The PDK used here is ASAP7 with modified .lib files: the timing, capacitance and power values were changed, while the .lef, .gds and wire RC files are unchanged. All results below are for the modified .lib, and differ from what the original PDK gives.

===== src/rtl/fdivider.sv =====
// Multi-cycle IEEE-754 binary32 divider (z = a / b), restoring radix-2 mantissa
// division, round-to-nearest-even, subnormal in/out, fixed 32-cycle latency.
module fdivider (
  input  logic        clk,
  input  logic        rst,
  input  logic        valid,
  input  logic [31:0] a,
  input  logic [31:0] b,
  output logic [31:0] z,
  output logic        out_valid,
  output logic        busy
);

  typedef enum logic [2:0] {IDLE, UNPACK, PREP, DIV, ROUND, PACK} state_t;

  state_t             state_q, state_d;
  logic        [4:0]  cnt_q, cnt_d;
  logic        [31:0] a_q, a_d, b_q, b_d;
  logic               sa_q, sa_d, sb_q, sb_d;
  logic        [7:0]  xa_q, xa_d, xb_q, xb_d;
  logic        [22:0] fa_q, fa_d, fb_q, fb_d;
  logic        [3:0]  ca_q, ca_d, cb_q, cb_d;   // {nan, inf, zero, sub}
  logic               spec_q, spec_d, sign_q, sign_d;
  logic        [31:0] sval_q, sval_d;
  logic        [23:0] ma_q, ma_d, mb_q, mb_d, mr_q, mr_d;
  logic signed [9:0]  ze_q, ze_d;
  logic        [25:0] rem_q, rem_d;
  logic        [26:0] q_q, q_d;
  logic        [31:0] z_q, z_d;
  logic               ov_q, ov_d, busy_q, busy_d;

  logic        [4:0]  lza, lzb;
  logic signed [9:0]  ea, eb, zr, diff;
  logic        [23:0] mn;
  logic               g, st, ge;
  logic        [5:0]  sh;
  logic        [49:0] wide;
  logic        [24:0] sum;

  function automatic logic [4:0] lzc24(input logic [23:0] m);
    logic found;
    lzc24 = 5'd0;
    found = 1'b0;
    for (int i = 23; i >= 0; i--) begin
      if (!found) begin
        if (m[i]) found = 1'b1;
        else      lzc24 = lzc24 + 5'd1;
      end
    end
  endfunction

  always_comb begin
    state_d = state_q; cnt_d = cnt_q;
    a_d = a_q; b_d = b_q;
    sa_d = sa_q; sb_d = sb_q; xa_d = xa_q; xb_d = xb_q; fa_d = fa_q; fb_d = fb_q;
    ca_d = ca_q; cb_d = cb_q;
    spec_d = spec_q; sign_d = sign_q; sval_d = sval_q;
    ma_d = ma_q; mb_d = mb_q; mr_d = mr_q; ze_d = ze_q;
    rem_d = rem_q; q_d = q_q;
    z_d = z_q; ov_d = 1'b0; busy_d = busy_q;
    lza = lzc24({1'b0, fa_q});
    lzb = lzc24({1'b0, fb_q});
    ea = '0; eb = '0; zr = '0; diff = '0; mn = '0; g = 1'b0; st = 1'b0; ge = 1'b0;
    sh = '0; wide = '0; sum = '0;

    case (state_q)
      IDLE: begin
        busy_d = 1'b0;
        if (valid) begin
          a_d = a; b_d = b; busy_d = 1'b1; state_d = UNPACK;
        end
      end
      UNPACK: begin
        sa_d = a_q[31]; xa_d = a_q[30:23]; fa_d = a_q[22:0];
        sb_d = b_q[31]; xb_d = b_q[30:23]; fb_d = b_q[22:0];
        ca_d = {(&a_q[30:23]) && (|a_q[22:0]), (&a_q[30:23]) && !(|a_q[22:0]),
                !(|a_q[30:23]) && !(|a_q[22:0]), !(|a_q[30:23]) && (|a_q[22:0])};
        cb_d = {(&b_q[30:23]) && (|b_q[22:0]), (&b_q[30:23]) && !(|b_q[22:0]),
                !(|b_q[30:23]) && !(|b_q[22:0]), !(|b_q[30:23]) && (|b_q[22:0])};
        state_d = PREP;
      end
      PREP: begin
        sign_d = sa_q ^ sb_q;
        spec_d = 1'b1;
        if (ca_q[3] || cb_q[3])                        sval_d = 32'h7FC00000;
        else if ((ca_q[2] && cb_q[2]) || (ca_q[1] && cb_q[1])) sval_d = 32'h7FC00000;
        else if (ca_q[2])                              sval_d = {sa_q ^ sb_q, 8'hFF, 23'd0};
        else if (cb_q[2])                              sval_d = {sa_q ^ sb_q, 31'd0};
        else if (cb_q[1])                              sval_d = {sa_q ^ sb_q, 8'hFF, 23'd0};
        else if (ca_q[1])                              sval_d = {sa_q ^ sb_q, 31'd0};
        else                                           spec_d = 1'b0;
        ma_d = ca_q[0] ? ({1'b0, fa_q} << lza) : {1'b1, fa_q};
        mb_d = cb_q[0] ? ({1'b0, fb_q} << lzb) : {1'b1, fb_q};
        ea   = ca_q[0] ? (-10'sd126 - $signed({5'd0, lza})) : ($signed({2'b00, xa_q}) - 10'sd127);
        eb   = cb_q[0] ? (-10'sd126 - $signed({5'd0, lzb})) : ($signed({2'b00, xb_q}) - 10'sd127);
        ze_d = ea - eb;
        cnt_d = 5'd0;
        state_d = DIV;
      end
      DIV: begin
        // Count 0 loads the remainder; counts 1..27 each retire one quotient bit.
        if (cnt_q == 5'd0) begin
          rem_d = {2'b00, ma_q};
          q_d   = '0;
        end else begin
          ge    = rem_q >= {2'b00, mb_q};
          q_d   = {q_q[25:0], ge};
          rem_d = (ge ? (rem_q - {2'b00, mb_q}) : rem_q) << 1;
        end
        cnt_d = cnt_q + 5'd1;
        if (cnt_q == 5'd27) state_d = ROUND;
      end
      ROUND: begin
        st = |rem_q;
        if (q_q[26]) begin
          mn = q_q[26:3]; g = q_q[2]; st = st | (|q_q[1:0]); zr = ze_q;
        end else begin
          mn = q_q[25:2]; g = q_q[1]; st = st | q_q[0];     zr = ze_q - 10'sd1;
        end
        if (zr < -10'sd126) begin
          diff = -10'sd126 - zr;
          sh   = (diff > 10'sd25) ? 6'd25 : diff[5:0];
          wide = {mn, g, 25'd0} >> sh;
          mn   = wide[49:26];
          g    = wide[25];
          st   = st | (|wide[24:0]);
          zr   = -10'sd126;
        end
        sum = {1'b0, mn} + {24'd0, g & (st | mn[0])};
        if (sum[24]) begin
          mr_d = 24'h800000; ze_d = zr + 10'sd1;
        end else begin
          mr_d = sum[23:0];  ze_d = zr;
        end
        state_d = PACK;
      end
      PACK: begin
        if (spec_q)                                z_d = sval_q;
        else if (ze_q > 10'sd127)                  z_d = {sign_q, 8'hFF, 23'd0};
        else if (ze_q == -10'sd126 && !mr_q[23])   z_d = {sign_q, 8'h00, mr_q[22:0]};
        else                                       z_d = {sign_q, ze_q[7:0] + 8'd127, mr_q[22:0]};
        ov_d    = 1'b1;
        state_d = IDLE;
      end
      default: state_d = IDLE;
    endcase
  end

  always_ff @(posedge clk) begin
    if (rst) begin
      state_q <= IDLE;
      z_q     <= '0;
      ov_q    <= 1'b0;
      busy_q  <= 1'b0;
    end else begin
      state_q <= state_d;
      z_q     <= z_d;
      ov_q    <= ov_d;
      busy_q  <= busy_d;
    end
  end

  always_ff @(posedge clk) begin
    cnt_q <= cnt_d;
    a_q <= a_d; b_q <= b_d;
    sa_q <= sa_d; sb_q <= sb_d; xa_q <= xa_d; xb_q <= xb_d; fa_q <= fa_d; fb_q <= fb_d;
    ca_q <= ca_d; cb_q <= cb_d;
    spec_q <= spec_d; sign_q <= sign_d; sval_q <= sval_d;
    ma_q <= ma_d; mb_q <= mb_d; mr_q <= mr_d; ze_q <= ze_d;
    rem_q <= rem_d; q_q <= q_d;
  end

  assign z         = z_q;
  assign out_valid = ov_q;
  assign busy      = busy_q;

endmodule


===== config.mk =====
export PLATFORM = asap7
export DESIGN_NAME = fdivider
export DESIGN_NICKNAME = d
export VERILOG_FILES = /design/src/rtl/fdivider.sv
export SDC_FILE = /design/constraint.sdc
export NUM_CORES = 1
export LEC_CHECK = 0
export ABC_AREA = 1
export BC_NLDM_LIB_FILES = /design/modified/asap7sc7p5t_AO_RVT_FF_nldm_211120.lib /design/modified/asap7sc7p5t_INVBUF_RVT_FF_nldm_220122.lib /design/modified/asap7sc7p5t_OA_RVT_FF_nldm_211120.lib /design/modified/asap7sc7p5t_SIMPLE_RVT_FF_nldm_211120.lib /design/modified/asap7sc7p5t_SEQ_RVT_FF_nldm_220123.lib
export BUFFER_PORTS_ARGS = -buffer_cell BUFx4_ASAP7_75t_R
export CORE_UTILIZATION = 39
export CORNER = BC
export DETAILED_ROUTE_END_ITERATION = 6
export PLACE_DENSITY = 0.67
export SYNTH_ARGS = -nofsm -noshare
export SYNTH_HDL_FRONTEND = slang
export SYNTH_SLANG_ARGS = --single-unit

===== constraint.sdc =====
# times in ps, capacitances in fF
create_clock -name clk -period 1070 [get_ports clk]
set_clock_uncertainty 20 [all_clocks]
set_input_delay 214 -clock clk [delete_from_list [all_inputs] [get_ports clk]]
set_output_delay 214 -clock clk [all_outputs]
set_load 10 [all_outputs]

===== asap7_excerpts/config.mk =====
# From asap7/config.mk (excerpt)
# The design's config.mk overrides what is set with ?=.
export DONT_USE_CELLS          = *x1p*_ASAP7* *xp*_ASAP7*
export DONT_USE_CELLS          += SDF* ICG*
export IO_PLACER_H             ?= M4
export IO_PLACER_V             ?= M5
export MIN_ROUTING_LAYER       ?= M2
export MIN_CLK_ROUTING_LAYER   ?= M4
export MAX_ROUTING_LAYER       ?= M7

===== asap7_excerpts/tech.lef =====
# From asap7/lef/asap7_tech_1x_201209.lef (excerpt)
LAYER M1
  TYPE ROUTING ;
  DIRECTION VERTICAL ;
  PITCH 0.036 ;
  WIDTH 0.018 ;
END M1
LAYER M2
  TYPE ROUTING ;
  DIRECTION HORIZONTAL ;
  WIDTH 0.018 ;
  PITCH 0.045 0.036 ;
END M2
LAYER M3
  TYPE ROUTING ;
  DIRECTION VERTICAL ;
  PITCH 0.036 ;
  WIDTH 0.018 ;
END M3
LAYER M4
  TYPE ROUTING ;
  DIRECTION HORIZONTAL ;
  PITCH 0.048 ;
  WIDTH 0.024 ;
END M4
LAYER M5
  TYPE ROUTING ;
  DIRECTION VERTICAL ;
  PITCH 0.048 ;
  WIDTH 0.024 ;
END M5
LAYER M6
  TYPE ROUTING ;
  DIRECTION HORIZONTAL ;
  PITCH 0.064 ;
  WIDTH 0.032 ;
END M6
LAYER M7
  TYPE ROUTING ;
  DIRECTION VERTICAL ;
  PITCH 0.064 ;
  WIDTH 0.032 ;
  TYPE ROUTING ;
  DIRECTION VERTICAL ;
END M7
# From asap7/lef/asap7sc7p5t_28_R_1x_220121a.lef (excerpt)
SITE asap7sc7p5t
  CLASS CORE ;
  SIZE 0.054 BY 0.270 ;
END asap7sc7p5t

===== asap7_excerpts/setRC.tcl =====
# From asap7/setRC.tcl (excerpt)
# kohm/um and fF/um, for estimates until the routed wires are extracted.
set_layer_rc -layer M2 -resistance 4.62311E-02 -capacitance 1.84542E-01
set_layer_rc -layer M3 -resistance 3.63251E-02 -capacitance 1.53955E-01
set_layer_rc -layer M4 -resistance 2.03083E-02 -capacitance 1.89434E-01
set_layer_rc -layer M5 -resistance 1.93005E-02 -capacitance 1.71593E-01
set_layer_rc -layer M6 -resistance 1.18619E-02 -capacitance 1.76146E-01
set_layer_rc -layer M7 -resistance 1.25311E-02 -capacitance 1.47030E-01
set_wire_rc -signal -resistance 3.23151E-02 -capacitance 1.73323E-01
set_wire_rc -clock -resistance 5.13971E-02 -capacitance 1.44549E-01

===== asap7_excerpts/modified/cells.lib =====
/* modified .lib (not the original values) */
/* Excerpt of the modified library that the flow read. Cells: for some kinds of gate, the type with
   the most instances after synthesis of run 1. It also covers part of the worst setup path after
   layout of run 1. Delay tables are given for some arcs of that path, cut to the rows and columns
   near its slews and loads. Of an arc's conditions, only those that set its delay on the path are
   kept. The other tables are samples, cut to their first index points. All files have the units and
   conditions of the first. Other cells, attributes and tables are omitted. */
/* /design/modified/asap7sc7p5t_AO_RVT_FF_nldm_211120.lib (modified) */
library (asap7sc7p5t_AO_RVT_FF_nldm_211120) {
  delay_model : table_lookup;
  capacitive_load_unit (1,ff);
  leakage_power_unit : "1pW";
  time_unit : "1ps";
  voltage_unit : "1V";
  input_threshold_pct_fall : 50;
  input_threshold_pct_rise : 50;
  nom_voltage : 0.77;
  output_threshold_pct_fall : 50;
  output_threshold_pct_rise : 50;
  slew_lower_threshold_pct_fall : 10;
  slew_lower_threshold_pct_rise : 10;
  slew_upper_threshold_pct_fall : 90;
  slew_upper_threshold_pct_rise : 90;
  lu_table_template (delay_template_7x7_x1) {
    variable_1 : input_net_transition;
    variable_2 : total_output_net_capacitance;
  }
  cell (AO21x1_ASAP7_75t_R) {
    area : 0.08748;
    leakage_power () {
      value : 59.0509;
    }
    pin (Y) {
      direction : output;
      function : "(A1 * A2) + (B)";
    }
    pin (A1) {
      direction : input;
      capacitance : 0.440206;
    }
    pin (A2) {
      direction : input;
      capacitance : 0.450263;
    }
    pin (B) {
      direction : input;
      capacitance : 0.450469;
    }
  }
  cell (AOI21x1_ASAP7_75t_R) {
    area : 0.11664;
    pin (Y) {
      direction : output;
      function : "(!A1 * !B) + (!A2 * !B)";
      timing () {
        related_pin : "B";
        timing_sense : negative_unate;
        timing_type : combinational;
        when : "(A1 * !A2)";
        cell_rise (delay_template_7x7_x1) {
          index_1 ("5, 10, 20, 40");
          index_2 ("0.72, 1.44, 2.88, 5.76");
          values ( \
            "7.64999, 9.56499, 13.3613, 20.775", \
            "9.13504, 11.0722, 14.8459, 22.296", \
            "11.5587, 13.9932, 18.0606, 25.5442", \
            "14.7991, 17.9991, 23.3273, 31.9856" \
          );
        }
      }
    }
    pin (A1) {
      direction : input;
      capacitance : 0.880251;
    }
    pin (A2) {
      direction : input;
      capacitance : 0.773737;
    }
    pin (B) {
      direction : input;
      capacitance : 0.88155;
    }
  }
}
/* /design/modified/asap7sc7p5t_INVBUF_RVT_FF_nldm_220122.lib (modified) */
library (asap7sc7p5t_INVBUF_RVT_FF_nldm_211120) {
  lu_table_template (delay_template_7x7_x1) {
    variable_1 : input_net_transition;
    variable_2 : total_output_net_capacitance;
  }
  power_lut_template (power_template_7x7_x1) {
    variable_1 : input_transition_time;
    variable_2 : total_output_net_capacitance;
  }
  cell (BUFx2_ASAP7_75t_R) {
    area : 0.0729;
    leakage_power () {
      value : 61.7548;
    }
    pin (Y) {
      direction : output;
      function : "A";
      timing () {
        related_pin : "A";
        timing_sense : positive_unate;
        timing_type : combinational;
        cell_rise (delay_template_7x7_x1) {
          index_1 ("5, 10");
          index_2 ("1.44, 2.88");
          values ( \
            "9.36809, 11.0564", \
            "10.4938, 12.1778" \
          );
        }
      }
    }
    pin (A) {
      direction : input;
      capacitance : 0.41547;
    }
  }
  cell (INVx1_ASAP7_75t_R) {
    area : 0.04374;
    leakage_power () {
      value : 25.7668;
    }
    pin (Y) {
      direction : output;
      function : "!A";
      internal_power () {
        related_pin : "A";
        rise_power (power_template_7x7_x1) {
          index_1 ("5, 10");
          index_2 ("0.72, 1.44");
          values ( \
            "0.145186, 0.149528", \
            "0.139789, 0.142403" \
          );
        }
      }
    }
    pin (A) {
      direction : input;
      capacitance : 0.629019;
    }
  }
  cell (INVx2_ASAP7_75t_R) {
    area : 0.05832;
    pin (Y) {
      direction : output;
      function : "!A";
      timing () {
        related_pin : "A";
        timing_sense : negative_unate;
        timing_type : combinational;
        cell_fall (delay_template_7x7_x1) {
          index_1 ("20, 40, 80, 160, 320");
          index_2 ("1.44, 2.88, 5.76, 11.52, 23.04");
          values ( \
            "6.32506, 8.86108, 12.7359, 18.9093, 30.9263", \
            "7.93775, 11.365, 16.5388, 24.286, 36.7679", \
            "9.80748, 14.3543, 21.2306, 31.8205, 47.5507", \
            "11.7817, 17.8042, 27.007, 40.9721, 62.1369", \
            "13.1622, 21.3502, 33.8087, 52.573, 81.0781" \
          );
        }
      }
    }
    pin (A) {
      direction : input;
      capacitance : 1.21481;
    }
  }
}
/* /design/modified/asap7sc7p5t_OA_RVT_FF_nldm_211120.lib (modified) */
library (asap7sc7p5t_OA_RVT_FF_nldm_211120) {
  lu_table_template (delay_template_7x7_x1) {
    variable_1 : input_net_transition;
    variable_2 : total_output_net_capacitance;
  }
  cell (OA21x2_ASAP7_75t_R) {
    area : 0.10206;
    leakage_power () {
      value : 99.4501;
    }
    pin (Y) {
      direction : output;
      function : "(A1 * B) + (A2 * B)";
    }
    pin (A1) {
      direction : input;
      capacitance : 0.513236;
    }
    pin (A2) {
      direction : input;
      capacitance : 0.538247;
    }
    pin (B) {
      direction : input;
      capacitance : 0.528146;
    }
  }
  cell (OAI21x1_ASAP7_75t_R) {
    area : 0.11664;
    pin (Y) {
      direction : output;
      function : "(!A1 * !A2) + (!B)";
      timing () {
        related_pin : "A1";
        timing_sense : negative_unate;
        timing_type : combinational;
        cell_fall (delay_template_7x7_x1) {
          index_1 ("10, 20, 40, 80");
          index_2 ("0.72, 1.44");
          values ( \
            "7.9421, 10.008", \
            "9.22891, 11.5768", \
            "10.9435, 13.9243", \
            "12.8167, 16.7277" \
          );
        }
      }
    }
    pin (A1) {
      direction : input;
      capacitance : 1.02854;
    }
    pin (A2) {
      direction : input;
      capacitance : 0.895504;
    }
    pin (B) {
      direction : input;
      capacitance : 1.14448;
    }
  }
}
/* /design/modified/asap7sc7p5t_SIMPLE_RVT_FF_nldm_211120.lib (modified) */
library (asap7sc7p5t_SIMPLE_RVT_FF_nldm_250407) {
  lu_table_template (delay_template_7x7) {
    variable_1 : input_net_transition;
    variable_2 : total_output_net_capacitance;
  }
  power_lut_template (power_template_7x7) {
    variable_1 : input_transition_time;
    variable_2 : total_output_net_capacitance;
  }
  cell (AND3x1_ASAP7_75t_R) {
    area : 0.08748;
    cell_leakage_power : 43.848;
    leakage_power () {
      value : 43.848;
    }
    pin (Y) {
      direction : output;
      function : "(A * B * C)";
      timing () {
        related_pin : "B";
        timing_sense : positive_unate;
        timing_type : combinational;
        cell_fall (delay_template_7x7) {
          index_1 ("20, 40");
          index_2 ("5.76, 11.52");
          values ( \
            "22.2422, 33.054", \
            "25.3607, 36.1987" \
          );
        }
      }
    }
    pin (A) {
      direction : input;
      capacitance : 0.444259;
    }
    pin (B) {
      direction : input;
      capacitance : 0.416464;
    }
    pin (C) {
      direction : input;
      capacitance : 0.438884;
    }
  }
  cell (FAx1_ASAP7_75t_R) {
    area : 0.20412;
    cell_leakage_power : 91.6209;
    leakage_power () {
      value : 91.6209;
    }
    pin (CON) {
      direction : output;
      function : "(!A * !B) + (!A * !CI) + (!B * !CI)";
      timing () {
        related_pin : "A";
        timing_sense : negative_unate;
        timing_type : combinational;
        cell_rise (delay_template_7x7) {
          index_1 ("5, 10, 20");
          index_2 ("0.72, 1.44");
          values ( \
            "14.6079, 18.539", \
            "16.0164, 19.9607", \
            "18.5929, 22.537" \
          );
        }
      }
    }
    pin (SN) {
      direction : output;
      function : "(A * B * !CI) + (A * !B * CI) + (!A * B * CI) + (!A * !B * !CI)";
    }
    pin (A) {
      direction : input;
      capacitance : 1.40986;
    }
    pin (B) {
      direction : input;
      capacitance : 1.54697;
    }
    pin (CI) {
      direction : input;
      capacitance : 1.13939;
    }
  }
  cell (NAND2x1_ASAP7_75t_R) {
    area : 0.08748;
    cell_leakage_power : 73.753;
    leakage_power () {
      value : 73.753;
    }
    pin (Y) {
      direction : output;
      function : "(!A) + (!B)";
    }
    pin (A) {
      direction : input;
      capacitance : 1.00345;
    }
    pin (B) {
      direction : input;
      capacitance : 1.00491;
    }
  }
  cell (NAND2x2_ASAP7_75t_R) {
    area : 0.1458;
    pin (Y) {
      direction : output;
      function : "(!A) + (!B)";
      timing () {
        related_pin : "B";
        timing_sense : negative_unate;
        timing_type : combinational;
        cell_rise (delay_template_7x7) {
          index_1 ("10, 20, 40");
          index_2 ("1.44, 2.88, 5.76");
          values ( \
            "10.2206, 12.9541, 18.1264", \
            "13.1197, 16.7246, 22.4692", \
            "17.3772, 22.0629, 29.6033" \
          );
        }
      }
    }
    pin (A) {
      direction : input;
      capacitance : 1.95215;
    }
    pin (B) {
      direction : input;
      capacitance : 2.06624;
    }
  }
  cell (NOR2x1_ASAP7_75t_R) {
    area : 0.08748;
    cell_leakage_power : 29.3587;
    leakage_power () {
      value : 29.3587;
    }
    pin (Y) {
      direction : output;
      function : "(!A * !B)";
      internal_power () {
        related_pin : "B";
        rise_power (power_template_7x7) {
          index_1 ("5, 10, 20");
          index_2 ("0.72, 1.44, 2.88");
          values ( \
            "0.827543, 0.846668, 0.862049", \
            "0.80628, 0.82214, 0.843041", \
            "0.802523, 0.81057, 0.8239" \
          );
        }
      }
    }
    pin (A) {
      direction : input;
      capacitance : 0.893341;
    }
    pin (B) {
      direction : input;
      capacitance : 0.905436;
    }
  }
  cell (NOR3x2_ASAP7_75t_R) {
    area : 0.2916;
    pin (Y) {
      direction : output;
      function : "(!A * !B * !C)";
      timing () {
        related_pin : "B";
        timing_sense : negative_unate;
        timing_type : combinational;
        cell_fall (delay_template_7x7) {
          index_1 ("20, 40");
          index_2 ("2.88, 5.76, 11.52");
          values ( \
            "11.6515, 14.6174, 20.1315", \
            "14.9232, 18.7683, 25.0712" \
          );
        }
      }
    }
    pin (A) {
      direction : input;
      capacitance : 2.37839;
    }
    pin (B) {
      direction : input;
      capacitance : 2.32506;
    }
    pin (C) {
      direction : input;
      capacitance : 2.15814;
    }
  }
  cell (OR2x2_ASAP7_75t_R) {
    area : 0.08748;
    cell_leakage_power : 66.2154;
    leakage_power () {
      value : 66.2154;
    }
    pin (Y) {
      direction : output;
      function : "(A) + (B)";
      timing () {
        related_pin : "A";
        timing_sense : positive_unate;
        timing_type : combinational;
        cell_rise (delay_template_7x7) {
          index_1 ("5, 10, 20");
          index_2 ("1.44, 2.88");
          values ( \
            "17.9975, 20.9651", \
            "19.9639, 22.9239", \
            "23.6702, 26.6301" \
          );
        }
      }
    }
    pin (A) {
      direction : input;
      capacitance : 0.510966;
    }
    pin (B) {
      direction : input;
      capacitance : 0.509117;
    }
  }
  cell (XOR2x2_ASAP7_75t_R) {
    area : 0.16038;
    cell_leakage_power : 82.0144;
    leakage_power () {
      value : 82.0144;
    }
    pin (Y) {
      direction : output;
      function : "(A * !B) + (!A * B)";
      timing () {
        related_pin : "A";
        timing_sense : positive_unate;
        timing_type : combinational;
        when : "!B";
        cell_fall (delay_template_7x7) {
          index_1 ("10, 20");
          index_2 ("1.44, 2.88, 5.76");
          values ( \
            "13.7935, 15.5448, 18.4247", \
            "15.9601, 17.7021, 20.5801" \
          );
        }
      }
    }
    pin (A) {
      direction : input;
      capacitance : 0.786703;
    }
    pin (B) {
      direction : input;
      capacitance : 0.854575;
    }
  }
}
/* /design/modified/asap7sc7p5t_SEQ_RVT_FF_nldm_220123.lib (modified) */
library (asap7sc7p5t_SEQ_RVT_FF_nldm_220123) {
  lu_table_template (delay_template_7x7) {
    variable_1 : input_net_transition;
    variable_2 : total_output_net_capacitance;
  }
  power_lut_template (passive_power_template_7x1) {
    variable_1 : input_transition_time;
  }
  cell (DFFHQNx1_ASAP7_75t_R) {
    area : 0.2916;
    leakage_power () {
      value : 79.8699;
    }
    pin (QN) {
      direction : output;
      function : "IQN";
    }
    pin (CLK) {
      direction : input;
      capacitance : 0.454149;
      internal_power () {
        when : "(!D * !QN)";
        fall_power (passive_power_template_7x1) {
          index_1 ("5, 10, 20");
          values ( \
            "0.678842, 0.673363, 0.668486" \
          );
        }
      }
    }
    pin (D) {
      direction : input;
      capacitance : 0.540574;
    }
    ff (IQN,IQNN) {
      clocked_on : "CLK";
      next_state : "!D";
    }
  }
  cell (DFFHQNx2_ASAP7_75t_R) {
    area : 0.30618;
    pin (QN) {
      direction : output;
      function : "IQN";
      timing () {
        related_pin : "CLK";
        timing_sense : non_unate;
        timing_type : rising_edge;
        cell_rise (delay_template_7x7) {
          index_1 ("5, 10");
          index_2 ("23.04, 46.08, 92.16");
          values ( \
            "93.4864, 131.55, 206.185", \
            "95.4387, 133.523, 208.142" \
          );
        }
      }
    }
    pin (CLK) {
      direction : input;
      capacitance : 0.454104;
    }
    pin (D) {
      direction : input;
      capacitance : 0.540751;
    }
    ff (IQN,IQNN) {
      clocked_on : "CLK";
      next_state : "!D";
    }
  }
}

Results with the modified .lib:
Word-level counts from Yosys, hierarchy flattened
Cells that the tools add are included. Widths: inputs -> output; s select.

Magnitude comparators: 4. Multiplexer cells: 215. Reductions and logical operators: 38. Add/subtract/negate cells: 56. Shifts and indexed selects: 3. Eq/ne operators: 9. Bitwise operators: 6.

Operators by type and width (number): $mux 5 (88); $add 5x1->5 const B (45); $mux 32 (5); $mux 24 (5); $mux 1 (97); $mux 10 (7); $mux 31 (2); $shr 50x6->50 (1); $shl 23x5->24 (2); $mux 23 (2); $reduce_or 23->1 (2); $ge 26x24->1 (1); $reduce_or 26->1 (1); $add 24x1->25 (1); $mux 25 (1); $reduce_or 25->1 (1); $sub 25x24->25 (1); $pmux 10 s2 (1); $sub 8x6->9 const A (2); $sub 8x7->9 const B (2); $reduce_and 8->1 (2); $reduce_or 8->1 (2); $pmux 3 s5 (1); $logic_and 1x1->1 (11); 31 further kinds (48).

Input bits: 67. Output and inout port bits: 34. Logic and storage cells: 360. Flip-flop bits (word level): 325.

Logic depth before layout (Yosys ltp)
Gate-level depths: netlist of run 1.

Depth in word-level cells: 71. Mapped depth: 34. Depth with buffers taken out: 34.

Least setup slack after synthesis of run 1
No wires, ideal clock.

Path type: register -> register. From: register fb_q[21]. To: register ze_q[8]. Required time: 1031.7 ps. Arrival: 466.7 ps. Setup time: 18.3 ps. Path buffers: 1. Stages on the path, launching flop included: 26. Clock period less this slack: 505.1 ps. Path slack: 564.9 ps. Cells stage by stage: DFFHQNx1 > BUFx2 > AND4x1 > AND3x1 > AND4x1 > AND4x1 > AND4x1 > AND4x1 > AND3x1 > NOR2x1 > AOI21x1 > AOI21x1 > NAND2x1 > FAx1 > FAx1 > INVx1 > FAx1 > AND3x1 > OA21x2 > AO21x1 > AO21x1 > FAx1 > AO21x1 > AOI21x1 > NOR2x1 > INVx1.

Longest elaborated chain between the ends: 69. Elaborated cells between the ends (all ways): 91. Classes of those cells: 23 x add/sub; 68 x mux.

RTL lines: start, declared (line 21) `logic [22:0] fa_q, fa_d, fb_q, fb_d;`; start signal, assigned (line 166) `sa_q <= sa_d; sb_q <= sb_d; xa_q <= xa_d; xb_q <= xb_d; fa_q <= fa_d; fb_q <= fb_d;`; $mux 5 (line 46) `if (m[i]) found = 1'b1;`; $mux 5 (line 45) `if (!found) begin`; $add 5x1->5 (line 47) `else lzc24 = lzc24 + 5'd1;`; $mux 5 (line 46); $mux 5 (line 45); $add 5x1->5 (line 47); $mux 5 (line 46); $mux 5 (line 45); [... 53 more ...]; $mux 5 (line 45); $add 5x1->5 (line 47); $mux 5 (line 46); $mux 5 * (line 45); $sub 8x6->9 * (line 95) `eb = cb_q[0] ? (-10'sd126 - $signed({5'd0, lzb})) : ($signed({2'b00, xb_q}) - 10'sd127);`; $mux 10 * (line 95); $sub 10x10->10 * (line 96) `ze_d = ea - eb;`; $pmux 10 s2 * (line 66) `case (state_q)`; end signal, assigned (line 169) `ma_q <= ma_d; mb_q <= mb_d; mr_q <= mr_d; ze_q <= ze_d;`; end, declared (line 26) `logic signed [9:0] ze_q, ze_d;`.

Every way passes the cells marked *; elsewhere a longest branch is shown, timed or not. A chain may end at the register's enable or synchronous reset.

Final worst setup path of run 1
From: register q_q[26]. To: register mr_q[14].

Longest elaborated chain between the ends: 13. Elaborated cells between the ends (all ways): 24. Classes of those cells: 2 x add/sub; 2 x order compare; 1 x shift; 15 x mux; 3 x bitwise; 1 x reduce/logical.

RTL lines: start, declared (line 28) `logic [26:0] q_q, q_d;`; start signal, assigned (line 170) `rem_q <= rem_d; q_q <= q_d;`; $mux 10 (line 115) `if (q_q[26]) begin`; $mux 10 (line 66); $sub 8x10->10 (line 121) `diff = -10'sd126 - zr;`; $gt 10x6->1 (line 122) `sh = (diff > 10'sd25) ? 6'd25 : diff[5:0];`; $mux 6 (line 122); $shr 50x6->50 (line 123) `wide = {mn, g, 25'd0} >> sh;`; $reduce_or 25->1 (line 126) `st = st | (|wide[24:0]);`; $or 1x1->1 (line 126); $mux 1 (line 120) `if (zr < -10'sd126) begin`; $mux 1 (line 66); $or 1x1->1 (line 129) `sum = {1'b0, mn} + {24'd0, g & (st | mn[0])};`; $and 1x1->1 (line 129); $add 24x1->25 * (line 129); end signal, assigned (line 169); end, declared (line 25) `logic [23:0] ma_q, ma_d, mb_q, mb_d, mr_q, mr_d;`.

Every way passes the cells marked *; elsewhere a longest branch is shown, timed or not. The select of a mux whose other input is x is not followed.

Cells and area after synthesis of run 1, for the excerpt's cell types
Instances and area: NOR2x1 (number 630, area 55.112 sq um); INVx1 (number 628, area 27.469 sq um); DFFHQNx1 (number 318, area 92.729 sq um); AO21x1 (number 275, area 24.057 sq um); AOI21x1 (number 178, area 20.762 sq um); AND3x1 (number 172, area 15.047 sq um); BUFx2 (number 166, area 12.101 sq um); OA21x2 (number 126, area 12.860 sq um); XOR2x2 (number 55, area 8.821 sq um); NAND2x1 (number 48, area 4.199 sq um); OAI21x1 (number 27, area 3.149 sq um); OR2x2 (number 11, area 0.962 sq um); FAx1 (number 8, area 1.633 sq um); INVx2 (number 8, area 0.467 sq um); NAND2x2 (number 4, area 0.583 sq um); NOR3x2 (number 3, area 0.875 sq um); types not in the excerpt (28) (number 500, area 68.686 sq um); total (number 3157, area 349.512 sq um).

Cell delays on the worst setup path of the routed design of run 1
Extracted parasitics: loads include the wires, and delays are computed at the effective capacitance, not at the whole load.

Path type: register -> register. Launch clock arrival: 48.1 ps.

Arc by arc: DFFHQNx2 (timing arc CLK to QN, edge in and out rise to rise, wire delay to the input 0.0 ps, slew at the input 8.9 ps, fanout 64, load capacitance 50.30 fF, cell delay 132.8 ps, arrival at the output 180.9 ps); INVx2 (timing arc A to Y, edge in and out rise to fall, wire delay to the input 4.3 ps, slew at the input 208.4 ps, fanout 5, load capacitance 2.62 fF, cell delay 17.6 ps, arrival at the output 202.8 ps); AND2x2 (timing arc A to Y, edge in and out fall to fall, wire delay to the input 0.2 ps, slew at the input 30.9 ps, fanout 1, load capacitance 0.93 fF, cell delay 17.7 ps, arrival at the output 220.7 ps); AOI21x1 (timing arc B to Y, edge in and out fall to rise, wire delay to the input 0.0 ps, slew at the input 5.8 ps, fanout 5, load capacitance 4.83 fF, cell delay 18.4 ps, arrival at the output 239.1 ps); NOR2x2 (timing arc B to Y, edge in and out rise to fall, wire delay to the input 0.5 ps, slew at the input 59.4 ps, fanout 3, load capacitance 3.92 fF, cell delay 14.9 ps, arrival at the output 254.6 ps); NAND2x2 (timing arc B to Y, edge in and out fall to rise, wire delay to the input 0.1 ps, slew at the input 18.3 ps, fanout 3, load capacitance 2.92 fF, cell delay 16.1 ps, arrival at the output 270.8 ps); NOR2x1 (timing arc B to Y, edge in and out rise to fall, wire delay to the input 0.1 ps, slew at the input 30.8 ps, fanout 3, load capacitance 1.72 fF, cell delay 11.1 ps, arrival at the output 281.9 ps); XOR2x2 (timing arc A to Y, edge in and out fall to fall, wire delay to the input 0.1 ps, slew at the input 19.0 ps, fanout 3, load capacitance 4.03 fF, cell delay 18.4 ps, arrival at the output 300.4 ps); NAND2x2 (timing arc B to Y, edge in and out fall to rise, wire delay to the input 0.3 ps, slew at the input 11.4 ps, fanout 1, load capacitance 1.75 fF, cell delay 11.2 ps, arrival at the output 311.9 ps); NOR2x2 (timing arc A to Y, edge in and out rise to fall, wire delay to the input 0.1 ps, slew at the input 14.5 ps, fanout 2, load capacitance 2.88 fF, cell delay 9.0 ps, arrival at the output 321.1 ps); NOR2x2 (timing arc B to Y, edge in and out fall to rise, wire delay to the input 0.2 ps, slew at the input 10.2 ps, fanout 27, load capacitance 36.74 fF, cell delay 37.2 ps, arrival at the output 358.5 ps); NOR2x2 (timing arc B to Y, edge in and out rise to fall, wire delay to the input 3.7 ps, slew at the input 96.2 ps, fanout 28, load capacitance 32.98 fF, cell delay 52.8 ps, arrival at the output 414.9 ps); [... 2 more ...]; NOR3x1 (timing arc B to Y, edge in and out fall to rise, wire delay to the input 0.1 ps, slew at the input 31.9 ps, fanout 2, load capacitance 2.23 fF, cell delay 13.8 ps, arrival at the output 538.6 ps); OAI21x1 (timing arc A1 to Y, edge in and out rise to fall, wire delay to the input 0.3 ps, slew at the input 23.3 ps, fanout 1, load capacitance 1.06 fF, cell delay 10.6 ps, arrival at the output 549.6 ps); AOI21x1 (timing arc A2 to Y, edge in and out fall to rise, wire delay to the input 0.1 ps, slew at the input 26.1 ps, fanout 4, load capacitance 5.14 fF, cell delay 23.8 ps, arrival at the output 573.5 ps); NOR3x2 (timing arc B to Y, edge in and out rise to fall, wire delay to the input 0.7 ps, slew at the input 37.9 ps, fanout 4, load capacitance 5.40 fF, cell delay 17.6 ps, arrival at the output 591.8 ps); INVx2 (timing arc A to Y, edge in and out fall to rise, wire delay to the input 0.7 ps, slew at the input 20.4 ps, fanout 1, load capacitance 1.24 fF, cell delay 7.1 ps, arrival at the output 599.6 ps); NOR3x1 (timing arc A to Y, edge in and out rise to fall, wire delay to the input 0.1 ps, slew at the input 8.2 ps, fanout 7, load capacitance 4.03 fF, cell delay 12.2 ps, arrival at the output 611.9 ps); AND3x1 (timing arc B to Y, edge in and out fall to fall, wire delay to the input 0.5 ps, slew at the input 25.5 ps, fanout 6, load capacitance 5.95 fF, cell delay 23.0 ps, arrival at the output 635.5 ps); NOR2x1 (timing arc B to Y, edge in and out fall to rise, wire delay to the input 0.4 ps, slew at the input 27.0 ps, fanout 3, load capacitance 2.64 fF, cell delay 13.5 ps, arrival at the output 649.3 ps); INVx2 (timing arc A to Y, edge in and out rise to fall, wire delay to the input 0.2 ps, slew at the input 31.9 ps, fanout 6, load capacitance 6.28 fF, cell delay 15.2 ps, arrival at the output 664.7 ps); AOI21x1 (timing arc B to Y, edge in and out fall to rise, wire delay to the input 1.0 ps, slew at the input 21.2 ps, fanout 1, load capacitance 1.03 fF, cell delay 12.8 ps, arrival at the output 678.5 ps); AOI22x1 (timing arc A1 to Y, edge in and out rise to fall, wire delay to the input 0.1 ps, slew at the input 14.9 ps, fanout 1, load capacitance 0.74 fF, cell delay 7.5 ps, arrival at the output 686.1 ps); INVx1 (timing arc A to Y, edge in and out fall to rise, wire delay to the input 0.1 ps, slew at the input 35.9 ps, fanout 1, load capacitance 0.61 fF, cell delay 9.4 ps, arrival at the output 695.5 ps).

Arrival: 695.6 ps. Required time: 1087.0 ps. Path slack: 391.4 ps.

Results with the modified .lib:
==> results.md, run 1 <==
Clock tree:
- Clock tree synthesis found a total of 318 sinks.
- After clock tree synthesis, the clock-pin slew on the worst setup and hold paths is 9 ps.
- The number of H-tree branching levels is 1.
- The number of gates resized after CTS is 0.
- The master cell of the clock root buffer is BUFx8_ASAP7_75t_R.
- The quantity of hold-fixing buffers added after cts is 0.
- The clock tree from TritonCTS is built.
- The later pin in the worst-skew pair is clocked with a latency of 51 ps.
- The number of setup buffers added after CTS is 0.
- The longest clock path from root to sink contains 3 buffers.
- Buffers inserted during clock tree synthesis total 22.

Critical path:
- For the worst setup path, the data required time is 1087 ps.
- For the worst setup path, the data arrival time is 696 ps.
- The slowest cell on the critical path is DFFHQNx2_ASAP7_75t_R.
- The worst setup path is captured at a flop.
- Along the worst path, the maximum fanout reaches 64.
- The nature of the critical path startpoint is a flop.
- The startpoint-to-endpoint class of the critical path is flop to flop.
- In this design, the stage delay of the slowest critical-path cell is 133 ps.

Yosys:
- In the post-synthesis netlist, the cell with the most instances is NOR2x1_ASAP7_75t_R.
- After synthesis the netlist holds a flip-flop and latch count of 318.
- The adder-cell area share of the yosys netlist is 0.730%.
- Summing the areas of all xor and xnor instances in the mapped netlist gives 3.46% of the synthesized area.
- Summed over all instances, the cell type with the most area after synthesis is DFFHQNx1_ASAP7_75t_R.
- Yosys attributes the largest share of cell area to DFFHQNx1_ASAP7_75t_R (27%), NOR2x1_ASAP7_75t_R (16%), INVx1_ASAP7_75t_R (7.9%).
- The commonest cells after synthesis are NOR2x1_ASAP7_75t_R (630), INVx1_ASAP7_75t_R (628), DFFHQNx1_ASAP7_75t_R (318).
- The synthesized-area fraction occupied by ao, oa, aoi and oai cells is 25.4%.
- For this run, the leading register cell type out of synthesis is DFFHQNx1_ASAP7_75t_R.
- After technology mapping, the gate count stands at 3157.
- The synthesized netlist devotes 32.0% of its cell area to simple gates.
- The number of unique standard cell types used by synthesis is 44.
- For this run, the register share of the synthesized area comes to 26.5%.
- After synthesis, the largest family of logic cells by area is simple AND/OR/NAND/NOR gates.
- The number of nets in the synthesized netlist is 3232.
- The proportion of synthesized flip-flops having asynchronous set or reset is 0%.
- The total number of yosys warnings is 1.
- Of the post-synthesis cell area, the dominant cell type holds 26.5%.
- After synthesis, the mean cell area works out to 0.111 um2.
- The post-synthesis instance area is 350 um2.

Finish:
- Cells with a size suffix above 1 make up 16.3% of the layout.
- From synthesis to final layout, the design area changed by 4.34%.
- The filler cells instantiated in the layout total 4533.
- The number of nets in the layout is 3187.
- The total area of multi-input combinational cells is 215 um2.
- In the final layout, flip-flops and latches occupy 92.7 um2.
- The repair_antennas step left the layout with diodes totalling 0.

Drt:
- After detailed routing, the number of vias per cell comes to 7.00.
- The remaining number of nets flagged by the antenna check after routing is 0.
- After the first detailed-routing iteration, the DRC count stood at 463.
- After detailed routing, the total wire length is 7000 um.
- The routed layout has 23800 vias.
- Before antenna repair, the detailed router went through 4 iterations.
- Dividing the detail-routed wire length by the instance count gives 2.06 um.
- After detailed routing, the number of remaining DRC violations is 0.

GRT:
- The first-pass GRT wire length is 11000 um.
- For this run the aggregate overflow at the end of global routing stands at 0.
- The via count of the first global-routing pass is 21500.
- For this run, the total global-route usage over all layers was measured as 8.08%.
- Entering global routing, the biggest net connects 67 pins.

Floorplan:
- 101 I/O pins were placed.
- Row generation in the floorplan step produced 110 rows.
- In this run the horizontal extent of the chip is 31.9 um.
- The floorplan step defined a core boundary enclosing 887 um2.
- The die height is 31.9 um.
- The effective utilization at floorplan is 39.4%.
- The area enclosed by the die boundary is 1020 um2.

STA:
- The highest attainable clock frequency is 1.47 GHz.
- The final max-slew violation count came to 0.
- For the pin with the worst max-slew slack, the measured transition is 214 ps.
- The final total negative setup slack is 0 ps.
- Setup repair after global routing left no endpoint under its margin.
- Headroom to the max-slew limit came out at 33.0%.
- Setup violations remaining at the end of the flow were counted as 0.
- The number of endpoints with negative hold slack in the final report is 0.
- In the post-route analysis, the smallest setup slack over all paths is 391 ps.
- The post-route fraction of the period consumed by the critical path is 63.4%.
- The final critical path time including I/O delays and setup is 679 ps.

Worst hold path:
- The type of the most critical hold path is flop to flop.

Placed design:
- Port buffering added 100 buffers.
- At the placement stage, the worst setup path has a slack of 399 ps.
- Routability-driven placement finished with a final weighted congestion of 0.599.
- Once detailed placement completed, the half-perimeter wirelength came to 5550 um.

Status:
- The run finished with clean final reports.

Flow run:
- The number of max-cap violations is 0.
state kept, by name, summed over array words and instances (netlist names), 3 cells and up:
| name | cells |
|---|---|
| a_q | 32 |
| b_q | 32 |
| z | 32 |
| q_q | 27 |
| rem_q | 26 |
| ma_q | 24 |
| mb_q | 24 |
| mr_q | 24 |
| fa_q | 23 |
| fb_q | 23 |
| ze_q | 10 |
| xa_q | 8 |
| xb_q | 8 |
| cnt_q | 5 |
| ca_q | 4 |
| cb_q | 4 |
| state_q | 3 |
| sval_q | 3 |
layout by cell type, fill, tap and decap left out, drive strengths merged, types with 8 or more instances in the layout:
cell type,netlist,final
XNOR2,17,17
OA21,126,126
OA211,24,24
AND2,86,86
NOR3,126,126
AND3,173,173
AO221,8,8
DFFHQN,318,318
AND5,13,13
XOR2,58,58
OA22,9,9
INV,637,644
AOI211,21,21
FA,8,8
BUF,177,138
AND4,38,38
OAI22,8,8
AO21,275,275
AOI221,28,28
AOI22,83,83
NOR2,639,639
NAND2,52,52
OAI21,27,27
AOI21,178,178
OR2,11,11
layout make-up:
cell class                 instances  area share [%]
clock buffer                      30            2.06
clock inverter                     9           0.360
inverter                         637            7.68
multi-input combinational       2025            59.1
sequential                       318            25.4
tap                              276            2.21
timing repair buffer             108            3.18
worst paths after layout:
path | from | endpoint | slack, ps | cells after the start
max | q_q[26] | mr_q[14] | 391 | 25
max reg2reg | q_q[26] | mr_q[14] | 391 | 25
min reg2reg | sval_q[22] | sval_q[22] | 21 | 1
min | sval_q[22] | sval_q[22] | 21 | 1
critical path: cells and delay by family (launching register included):
kind | cells | cell delay (ps)
buffers and inverters | 5 | 115
flip-flops | 1 | 133
XOR/XNOR | 1 | 18
AO/OA/AOI/OAI | 5 | 73
AND/OR/NAND/NOR | 14 | 279
kinds of logic after synthesis:
| family | after synthesis |
|---|---|
| xor+xnor | 75 |
| buf+inv | 814 |
| fa+ha+maj | 15 |
| compound gates | 788 |
| flops | 318 |
| simple gates | 1147 |
through the flow:
stage | instance area, um2 | hold WS, ps | utilization, % | instances
3_5_place_dp | 356 | 21.1 | 40.1 | 3364
2_1_floorplan | 350 | 18.6 | - | 3157
4_1_cts | 365 | 21.4 | 41.1 | 3403
3_3_place_gp | 355 | 20.8 | 40.0 | 3361
6_report | 365 | 20.8 | 41.1 | 3403
5_1_grt | 365 | 22.0 | 41.1 | 3403
per-layer routing:
metal / share of wire, % / vias to the layer above / global-route usage, % / wire length (um)
M1: - / 9998 / - / -
M2: 42 / 12800 / 19.9 / 2970
M3: 49 / 948 / 16.8 / 3440
M4: 7.0 / 80 / 1.43 / 490
M5: 1.5 / 0 / 0.864 / 106
M6: 0 / 0 / 0 / 0
M7: 0 / - / 0 / 0
Power of run 1 is left out: the tool's default activity adds up to more than one toggle a clock period on the data nets, which glitch-free logic cannot reach.
==> run 2, diff against run 1 <==
- PLACE_DENSITY: 0.67 -> 0.69
- clock period: 1070 -> 570 ps (I/O delays scaled with it)
Results with the modified .lib:
==> results.md, run 2 (synthesis gave the netlist of run 1 again) <==
Clock tree:
- The number of buffers inserted to repair setup after CTS was 0 (unchanged).
- The clock transition at the registers of the reported paths is 9 ps (about the same).
- The number of CTS-inserted buffers came to 22 (unchanged).
- The clock latency on the worst-skew pair came to 52 ps (was 51 ps).
- The clock tree from TritonCTS was built (unchanged).
- The master cell of the clock root buffer is BUFx8_ASAP7_75t_R (unchanged).
- The number of gates resized after CTS is 0 (unchanged).
- The sink count of the clock tree is 318 (unchanged).
- The clock tree buffer depth is 3 (unchanged).
- The quantity of hold-fixing buffers added after cts is 0 (unchanged).
- The number of H-tree branching levels is 1 (unchanged).

Finish:
- The area growth from synthesis to layout is 4.68% (was 4.34%).
- The fraction of the core area covered by cells at the end of the flow came to 41.3% (was 41.1%).
- The number of nets in the layout is 3214 (was 3187).
- Highest-count cells in the layout ignoring fill and taps: NOR2x1_ASAP7_75t_R (630), INVx1_ASAP7_75t_R (628), DFFHQNx1_ASAP7_75t_R (317) (unchanged).
- The final cell area excluding filler cells is 366 um2 (was 365 um2).
- The antenna diode count came to 0 (unchanged).
- The number of cells in the finished layout apart from fillers is 3428 (was 3403).
- The proportion of layout cells with a drive suffix above 1 is 16.9% (was 16.3%).
- The most common library cell in the layout ignoring fill and taps is NOR2x1_ASAP7_75t_R (unchanged).

STA:
- The highest attainable clock frequency came to 1.89 GHz (was 1.47 GHz).
- The slew of the pin with the lowest slew margin is 213 ps (was 214 ps).
- The final critical path time including I/O delays and setup is 530 ps (was 679 ps).
- The post-route fraction of the period consumed by the critical path was 93.0% (was 63.4%).
- The number of endpoints with negative hold slack in the final report is 0 (unchanged).
- The final total negative setup slack is 0 ps (unchanged).
- The final max-slew violation count is 0 (unchanged).
- Unrepaired setup endpoints after global routing: false (unchanged).
- The final setup violation count is 0 (unchanged).
- The relative max-transition margin came to 33.3% (was 33.0%).

Drt:
- The total vias in the final route was 24400 (was 23800).
- The remaining number of nets flagged by the antenna check after routing is 0 (unchanged).
- The wire length per cell is 2.04 um (was 2.06 um).
- The post-detailed-routing wire length is 6990 um (was 7000 um).
- The length of the first detailed-routing pass in iterations came to 3 (was 4).
- The count of routing violations after the opening detailed-route iteration is 533 (was 463).
- The via density per instance is 7.10 (was 7.00).
- The remaining routing DRC violations was 0 (unchanged).

Critical path:
- The critical path arrival came to 544 ps (was 696 ps).
- The slowest cell on the critical path is DFFHQNx1_ASAP7_75t_R (was DFFHQNx2_ASAP7_75t_R).
- The sum of buffers and inverters on the critical path is 3 (was 5).
- The cell family with the largest share of critical-path delay is simple AND/OR/NAND/NOR gates (unchanged).
- The reg2reg setup slack is 40 ps (was 391 ps).
- The type of element capturing the critical path was a flop (unchanged).
- The library cell appearing most often on the critical path is AND4x1_ASAP7_75t_R.
- The worst reg2reg path endpoint is ze_q[8] (was mr_q[14]).
- The startpoint-to-endpoint class of the critical path is flop to flop (unchanged).
- The data required time at the worst endpoint is 585 ps (was 1087 ps).
- The worst reg-to-reg path cell count is 25 (unchanged).
- The critical-path maximum fanout came to 6 (was 64).
- The nature of the critical path startpoint is a flop (unchanged).
- The startpoint of the worst-slack reg-to-reg timing path is fb_q[20] (was q_q[26]).
- The longest individual stage delay on the worst path came to 60 ps (was 133 ps).

Floorplan:
- The die height is 31.9 um (unchanged).
- The width of the die came to 31.9 um (unchanged).
- The placeable core region is 887 um2 (unchanged).
- The I/O pin count is 101 (unchanged).
- The effective utilization at floorplan is 39.4% (unchanged).
- The number of cell rows is 110 (unchanged).
- The area enclosed by the die boundary is 1020 um2 (unchanged).

Placed design:
- The count of input and output buffers is 100 (unchanged).
- The detailed placer's ending HPWL is 5520 um (was 5550 um).
- The total instance count after detailed placement came to 3391 (was 3364).
- The weighted congestion at the end of routability-driven global placement is 0.616 (was 0.599).
- The post-detailed-placement cell area is 358 um2 (was 356 um2).

GRT:
- The first-pass GRT wire length is 11100 um (was 11000 um).
- The overall routing resource usage is 8.06% (was 8.08%).
- The via count of the first global-routing pass is 21800 (was 21500).
- The final global-route overflow total is 0 (unchanged).
- The largest net degree at the start of global routing was 66 (was 67).

Worst hold path:
- The source of the worst hold timing path is sval_q[22] (unchanged).
- The hold path depth is 1 (unchanged).
- The worst hold endpoint is sval_q[22] (unchanged).
- The type of the most critical hold path is flop to flop (unchanged).

Status:
- Status: finished, final reports clean (unchanged).

Flow run:
- The number of max-cap violations is 0 (unchanged).
-- run 2: worst max path at each step --
stage          cells past startpoint     start       to
2_1_floorplan                     25  fb_q[21]  ze_q[8]
3_3_place_gp                      25  fb_q[20]  ze_q[8]
3_5_place_dp                      25  fb_q[20]  ze_q[8]
4_1_cts                           25  fb_q[20]  ze_q[8]
5_1_grt                           25  fb_q[20]  ze_q[8]
6_report                          25  fb_q[20]  ze_q[8]
-- run 2: per-stage QoR --
stage | hold slack (ps) | setup slack [ps]
2_1_floorplan | 18.6 | 64.9
3_3_place_gp | 20.2 | 53.6
3_5_place_dp | 20.9 | 46.7
4_1_cts | 21.2 | 40.5
5_1_grt | 22.4 | 20.7
6_report | 21.4 | 40.2
-- run 2: layout make-up --
class / count / area (um2)
well taps: 276 / 8.05
clock buffers: 28 / 7.36
repair buffers: 135 / 13.3
clock inverters: 9 / 1.02
fillers: 4438 / 521
inverters: 637 / 28.0
flip-flops and latches: 318 / 92.7
multi-input cells: 2025 / 215
-- run 2: worst reg2reg max path, stage delays in order, from the launching register on --
cell	delay, ps
DFFHQNx1_ASAP7_75t_R	60
AND4x1_ASAP7_75t_R	26
AND3x1_ASAP7_75t_R	20
AND4x1_ASAP7_75t_R	23
AND4x1_ASAP7_75t_R	23
AND4x1_ASAP7_75t_R	26
AND4x1_ASAP7_75t_R	28
INVx1_ASAP7_75t_R	8
NOR2x1_ASAP7_75t_R	10
NOR2x1_ASAP7_75t_R	7
AOI21x1_ASAP7_75t_R	19
XNOR2x2_ASAP7_75t_R	18
AOI21x1_ASAP7_75t_R	11
FAx1_ASAP7_75t_R	25
FAx1_ASAP7_75t_R	18
INVx1_ASAP7_75t_R	10
FAx1_ASAP7_75t_R	17
AND3x1_ASAP7_75t_R	15
OA21x2_ASAP7_75t_R	20
AO21x1_ASAP7_75t_R	15
AO21x1_ASAP7_75t_R	19
FAx1_ASAP7_75t_R	32
AO21x1_ASAP7_75t_R	20
AOI21x1_ASAP7_75t_R	10
NOR2x1_ASAP7_75t_R	6
INVx1_ASAP7_75t_R	5
-- run 2: metal layers --
layer	track usage [%]	share of wire [%]	routed length (um)
M2	20.0	43	2980
M3	16.8	50	3470
M4	1.30	6.3	442
M5	0.860	1.5	103
M6	0	0	0
M7	0	0	0
Power of run 2 is left out for the same reason.
==> run 3, diff against run 2 <==
- ABC_AREA: 1 -> default
Results with the modified .lib:
==> results.md, run 3 <==
Critical path:
- The critical path arrival was 566 ps (was 544 ps).
- The data required time at the worst endpoint was 581 ps (was 585 ps).
- The slowest cell on the critical path is DFFHQNx1_ASAP7_75t_R (unchanged).
- The critical-path maximum fanout is 18 (was 6).
- The cell family with the largest share of critical-path delay is simple AND/OR/NAND/NOR gates (unchanged).
- The sum of buffers and inverters on the critical path is 3 (unchanged).
- The instance count on the critical path was 20 (was 25).
- The type of element capturing the critical path is a flop (unchanged).
- The signal on the critical path passes through BUFx3 > OR3x1 > BUFx3 > AND4x1 > OR3x1 > AND5x1 > AO21x1 > BUFx3 > AND3x1 > AO33x2 > AO221x1 > OAI21x1 > OA21x2 > AND4x1 > AND5x2 > AND4x2 > OA211x2 > NOR2x1 > OR3x1 > OAI21x1.
- The nature of the critical path startpoint is a flop (unchanged).
- The longest individual stage delay on the worst path came to 47 ps (was 60 ps).
- The startpoint-to-endpoint class of the critical path is flop to flop (unchanged).
- The worst reg-to-reg path cell count is 20 (was 25).

Placed design:
- The detailed placer's ending HPWL came to 5300 um (was 5520 um).
- The count of input and output buffers came to 100 (unchanged).
- The weighted congestion at the end of routability-driven global placement came to 0.646 (was 0.616).
- The worst slack at placement is 14.3 ps (was 46.7 ps).

Power and ir drop:
- In this run switching power makes up 35.7% of total power.
- For this design the static power due to leakage is 0.143 uW.
- The internal portion of the total power is 4260 uW.
- The largest vdd supply drop is 6.68 mV.
- The design draws 6620 uW.
- The net switching power of the design is 2370 uW.
- The power density relative to cell area is 20000 nW/um2.
- The sequential fraction of design power is 22.0%.
- In this run, the combinational gates consume 68.6% of the power.
- The proportion of power drawn by the clock network is 9.4%.

Floorplan:
- The width of the die is 30.4 um (was 31.9 um).
- The I/O pin count was 101 (unchanged).
- The area enclosed by the die boundary was 924 um2 (was 1020 um2).
- The effective utilization at floorplan is 39.5% (was 39.4%).
- The die height is 30.4 um (was 31.9 um).
- The placeable core region came to 796 um2 (was 887 um2).
- The number of cell rows is 104 (was 110).

STA:
- The number of endpoints with negative hold slack in the final report was 0 (unchanged).
- The slew of the pin with the lowest slew margin is 165 ps (was 213 ps).
- The highest attainable clock frequency was 1.80 GHz (was 1.89 GHz).
- The final setup violation count is 0 (unchanged).
- The final max-slew violation count is 0 (unchanged).
- The final critical path time including I/O delays and setup was 555 ps (was 530 ps).
- The worst path setup slack after routing is 15.1 ps (was 40.2 ps).
- The post-route fraction of the period consumed by the critical path was 97.4% (was 93.0%).
- The final total negative setup slack is 0 ps (unchanged).
- Unrepaired setup endpoints after global routing: false (unchanged).
- The relative max-transition margin is 48.6% (was 33.3%).

Drt:
- The count of routing violations after the opening detailed-route iteration was 555 (was 533).
- The remaining routing DRC violations is 0 (unchanged).
- The wire length per cell is 2.44 um (was 2.04 um).
- The total vias in the final route is 23200 (was 24400).
- The remaining number of nets flagged by the antenna check after routing is 0 (unchanged).
- The via density per instance was 8.18 (was 7.10).
- The post-detailed-routing wire length is 6910 um (was 6990 um).
- The length of the first detailed-routing pass in iterations came to 4 (was 3).

Worst hold path:
- The hold path depth came to 1 (unchanged).
- The type of the most critical hold path is flop to flop (unchanged).

Status:
- Status: finished, final reports clean (unchanged).

GRT:
- The M2 capacity usage during global routing is 20.3% (was 20.0%).
- The final global-route overflow total came to 0 (unchanged).
- The M4 capacity usage during global routing is 1.60% (was 1.30%).
- The busiest layer in global routing was M2 (unchanged).
- The first-pass GRT wire length was 10600 um (was 11100 um).
- The via count of the first global-routing pass is 20500 (was 21800).
- The largest net degree at the start of global routing is 94 (was 66).
- The routing usage on M3 was 18.1% (was 16.8%).
- The overall routing resource usage was 8.59% (was 8.06%).

Finish:
- The proportion of layout cells with a drive suffix above 1 is 33.2% (was 16.9%).
- Highest-count cells in the layout ignoring fill and taps: DFFHQNx1_ASAP7_75t_R (317), AO21x1_ASAP7_75t_R (305), AND2x2_ASAP7_75t_R (218) (was NOR2x1_ASAP7_75t_R (630), INVx1_ASAP7_75t_R (628), DFFHQNx1_ASAP7_75t_R (317)).
- The number of nets in the layout came to 2633 (was 3214).
- The most common library cell in the layout ignoring fill and taps is DFFHQNx1_ASAP7_75t_R (was NOR2x1_ASAP7_75t_R).
- The antenna diode count is 0 (unchanged).
- The area growth from synthesis to layout is 5.09% (was 4.68%).

Yosys:
- The share of the yosys chip area belonging to registers was 29.5% (was 26.5%).
- The gate count after technology mapping is 2588 (was 3157).
- The most instantiated flip-flop cell in the synthesis netlist is DFFHQNx1_ASAP7_75t_R (unchanged).
- The number of unique standard cell types used by synthesis came to 48 (was 44).
- Most area-consuming cells after synthesis: DFFHQNx1_ASAP7_75t_R (29%), AO21x1_ASAP7_75t_R (8.5%), AND2x2_ASAP7_75t_R (6.1%) (was DFFHQNx1_ASAP7_75t_R (27%), NOR2x1_ASAP7_75t_R (16%), INVx1_ASAP7_75t_R (7.9%)).
- Post-synth top cells: DFFHQNx1_ASAP7_75t_R (318), AO21x1_ASAP7_75t_R (305), AND2x2_ASAP7_75t_R (218) (was NOR2x1_ASAP7_75t_R (630), INVx1_ASAP7_75t_R (628), DFFHQNx1_ASAP7_75t_R (318)).
- The post-synthesis instance area was 315 um2 (was 350 um2).
- The cell accounting for the most synthesized area was DFFHQNx1_ASAP7_75t_R (unchanged).
- The total number of yosys warnings came to 1 (unchanged).
- The post-synthesis sequential element count is 318 (unchanged).
- The most frequent cell after synthesis is DFFHQNx1_ASAP7_75t_R (was NOR2x1_ASAP7_75t_R).
- The synthesized area per cell is 0.122 um2 (was 0.111 um2).
- The synthesized netlist net count is 2663 (was 3232).
- The proportion of synthesized flip-flops having asynchronous set or reset was 0% (unchanged).
- The fraction of post-synthesis cell area in the top cell type by area is 29.5% (was 26.5%).

Clock tree:
- The clock tree buffer depth is 3 (unchanged).
- The sink count of the clock tree is 318 (unchanged).
- The number of CTS-inserted buffers is 22 (unchanged).
- The clock transition at the registers of the reported paths is 12 ps (was 9 ps).
- The clock latency on the worst-skew pair came to 50 ps (was 52 ps).
- The quantity of hold-fixing buffers added after cts is 0 (unchanged).
- The clock tree from TritonCTS was built (unchanged).
- The number of H-tree branching levels is 1 (unchanged).
- The master cell of the clock root buffer is BUFx8_ASAP7_75t_R (unchanged).
- The number of buffers inserted to repair setup after CTS is 0 (unchanged).

Flow run:
- The number of max-cap violations was 0 (unchanged).
==> run 3: cell types whose count changed in the layout (fill, tap and decap cells not counted), moves of 82 or more <==
cell / before / now
XNOR2x2_ASAP7_75t_R: 16 / 98
AOI21x1_ASAP7_75t_R: 178 / 79
AND2x2_ASAP7_75t_R: 85 / 218
NOR3x1_ASAP7_75t_R: 123 / 2
NAND2x1_ASAP7_75t_R: 48 / 179
NOR2x1_ASAP7_75t_R: 630 / 148
INVx1_ASAP7_75t_R: 628 / 211
==> run 3: metal layers <==
layer	wire length [um]	part of all wire [%]	vias to the layer above
M1	-	-	8961
M5	184	2.7	0
M3	3440	50	1394
M6	0	0	0
M7	0	0	-
M2	2670	39	12700
M4	612	8.9	163
==> run 3: through the flow <==
step	area (um2)	hold WS (ps)	instances	utilization, %
2_1_floorplan	315	20.1	2588	-
3_3_place_gp	322	21.0	2794	40.4
3_5_place_dp	322	21.9	2794	40.4
4_1_cts	331	22.2	2832	41.5
5_1_grt	331	23.0	2833	41.5
6_report	331	22.0	2833	41.5
==> run 3: final cells by class <==
cell class                      count  area (um2)
Tap cell                          261        7.61
Timing Repair Buffer              145        14.3
Multi-Input combinational cell   1860         198
Clock buffer                       27        7.26
Sequential cell                   318        92.7
Inverter                          211        9.23
Clock inverter                     11        1.66
Fill cell                        3686         465
==> run 3: kinds of logic after synthesis <==
| group | count (synthesis) | share of synthesized area, % |
|---|---|---|
| buffers and inverters | 411 | 7.70 |
| XOR/XNOR | 118 | 6.03 |
| flip-flops | 318 | 29.5 |
| adder cells (fa/ha/maj) | 33 | 1.56 |
| AND/OR/NAND/NOR | 850 | 24.7 |
| AO/OA/AOI/OAI | 858 | 30.6 |
==> run 3: timing repair <==
action                                  CTS  global route
resized for setup                         0             2
endpoints found under the setup margin    0             4
endpoints found under the hold margin     0             0
==> run 3: worst paths after layout <==
path	startpoint	to	slack, ps
max	ze_q[1]	mr_q[18]	15
max reg2reg	ze_q[1]	mr_q[18]	15
min	sb_q	sb_q	22
min reg2reg	sb_q	sb_q	22
==> run 3: worst reg2reg max path: stages, from the launching register on <==
cell                  delay (ps)
DFFHQNx1_ASAP7_75t_R          47
BUFx3_ASAP7_75t_R             18
OR3x1_ASAP7_75t_R             35
BUFx3_ASAP7_75t_R             15
AND4x1_ASAP7_75t_R            15
OR3x1_ASAP7_75t_R             27
AND5x1_ASAP7_75t_R            15
AO21x1_ASAP7_75t_R            27
BUFx3_ASAP7_75t_R             20
AND3x1_ASAP7_75t_R            25
AO33x2_ASAP7_75t_R            36
AO221x1_ASAP7_75t_R           30
OAI21x1_ASAP7_75t_R           18
OA21x2_ASAP7_75t_R            24
AND4x1_ASAP7_75t_R            24
AND5x2_ASAP7_75t_R            30
AND4x2_ASAP7_75t_R            34
OA211x2_ASAP7_75t_R           33
NOR2x1_ASAP7_75t_R             6
OR3x1_ASAP7_75t_R             28
OAI21x1_ASAP7_75t_R            8
==> run 3: power groups by stage <==
stage          clock, uW  combinational, uW  sequential, uW
2_1_floorplan          0               4140            1390
3_3_place_gp           0               4440            1470
3_5_place_dp           0               4470            1480
4_1_cts              630               4480            1460
5_1_grt              655               4670            1480
6_report             621               4540            1460
No activity file was read; power rests on OpenSTA's default activity.
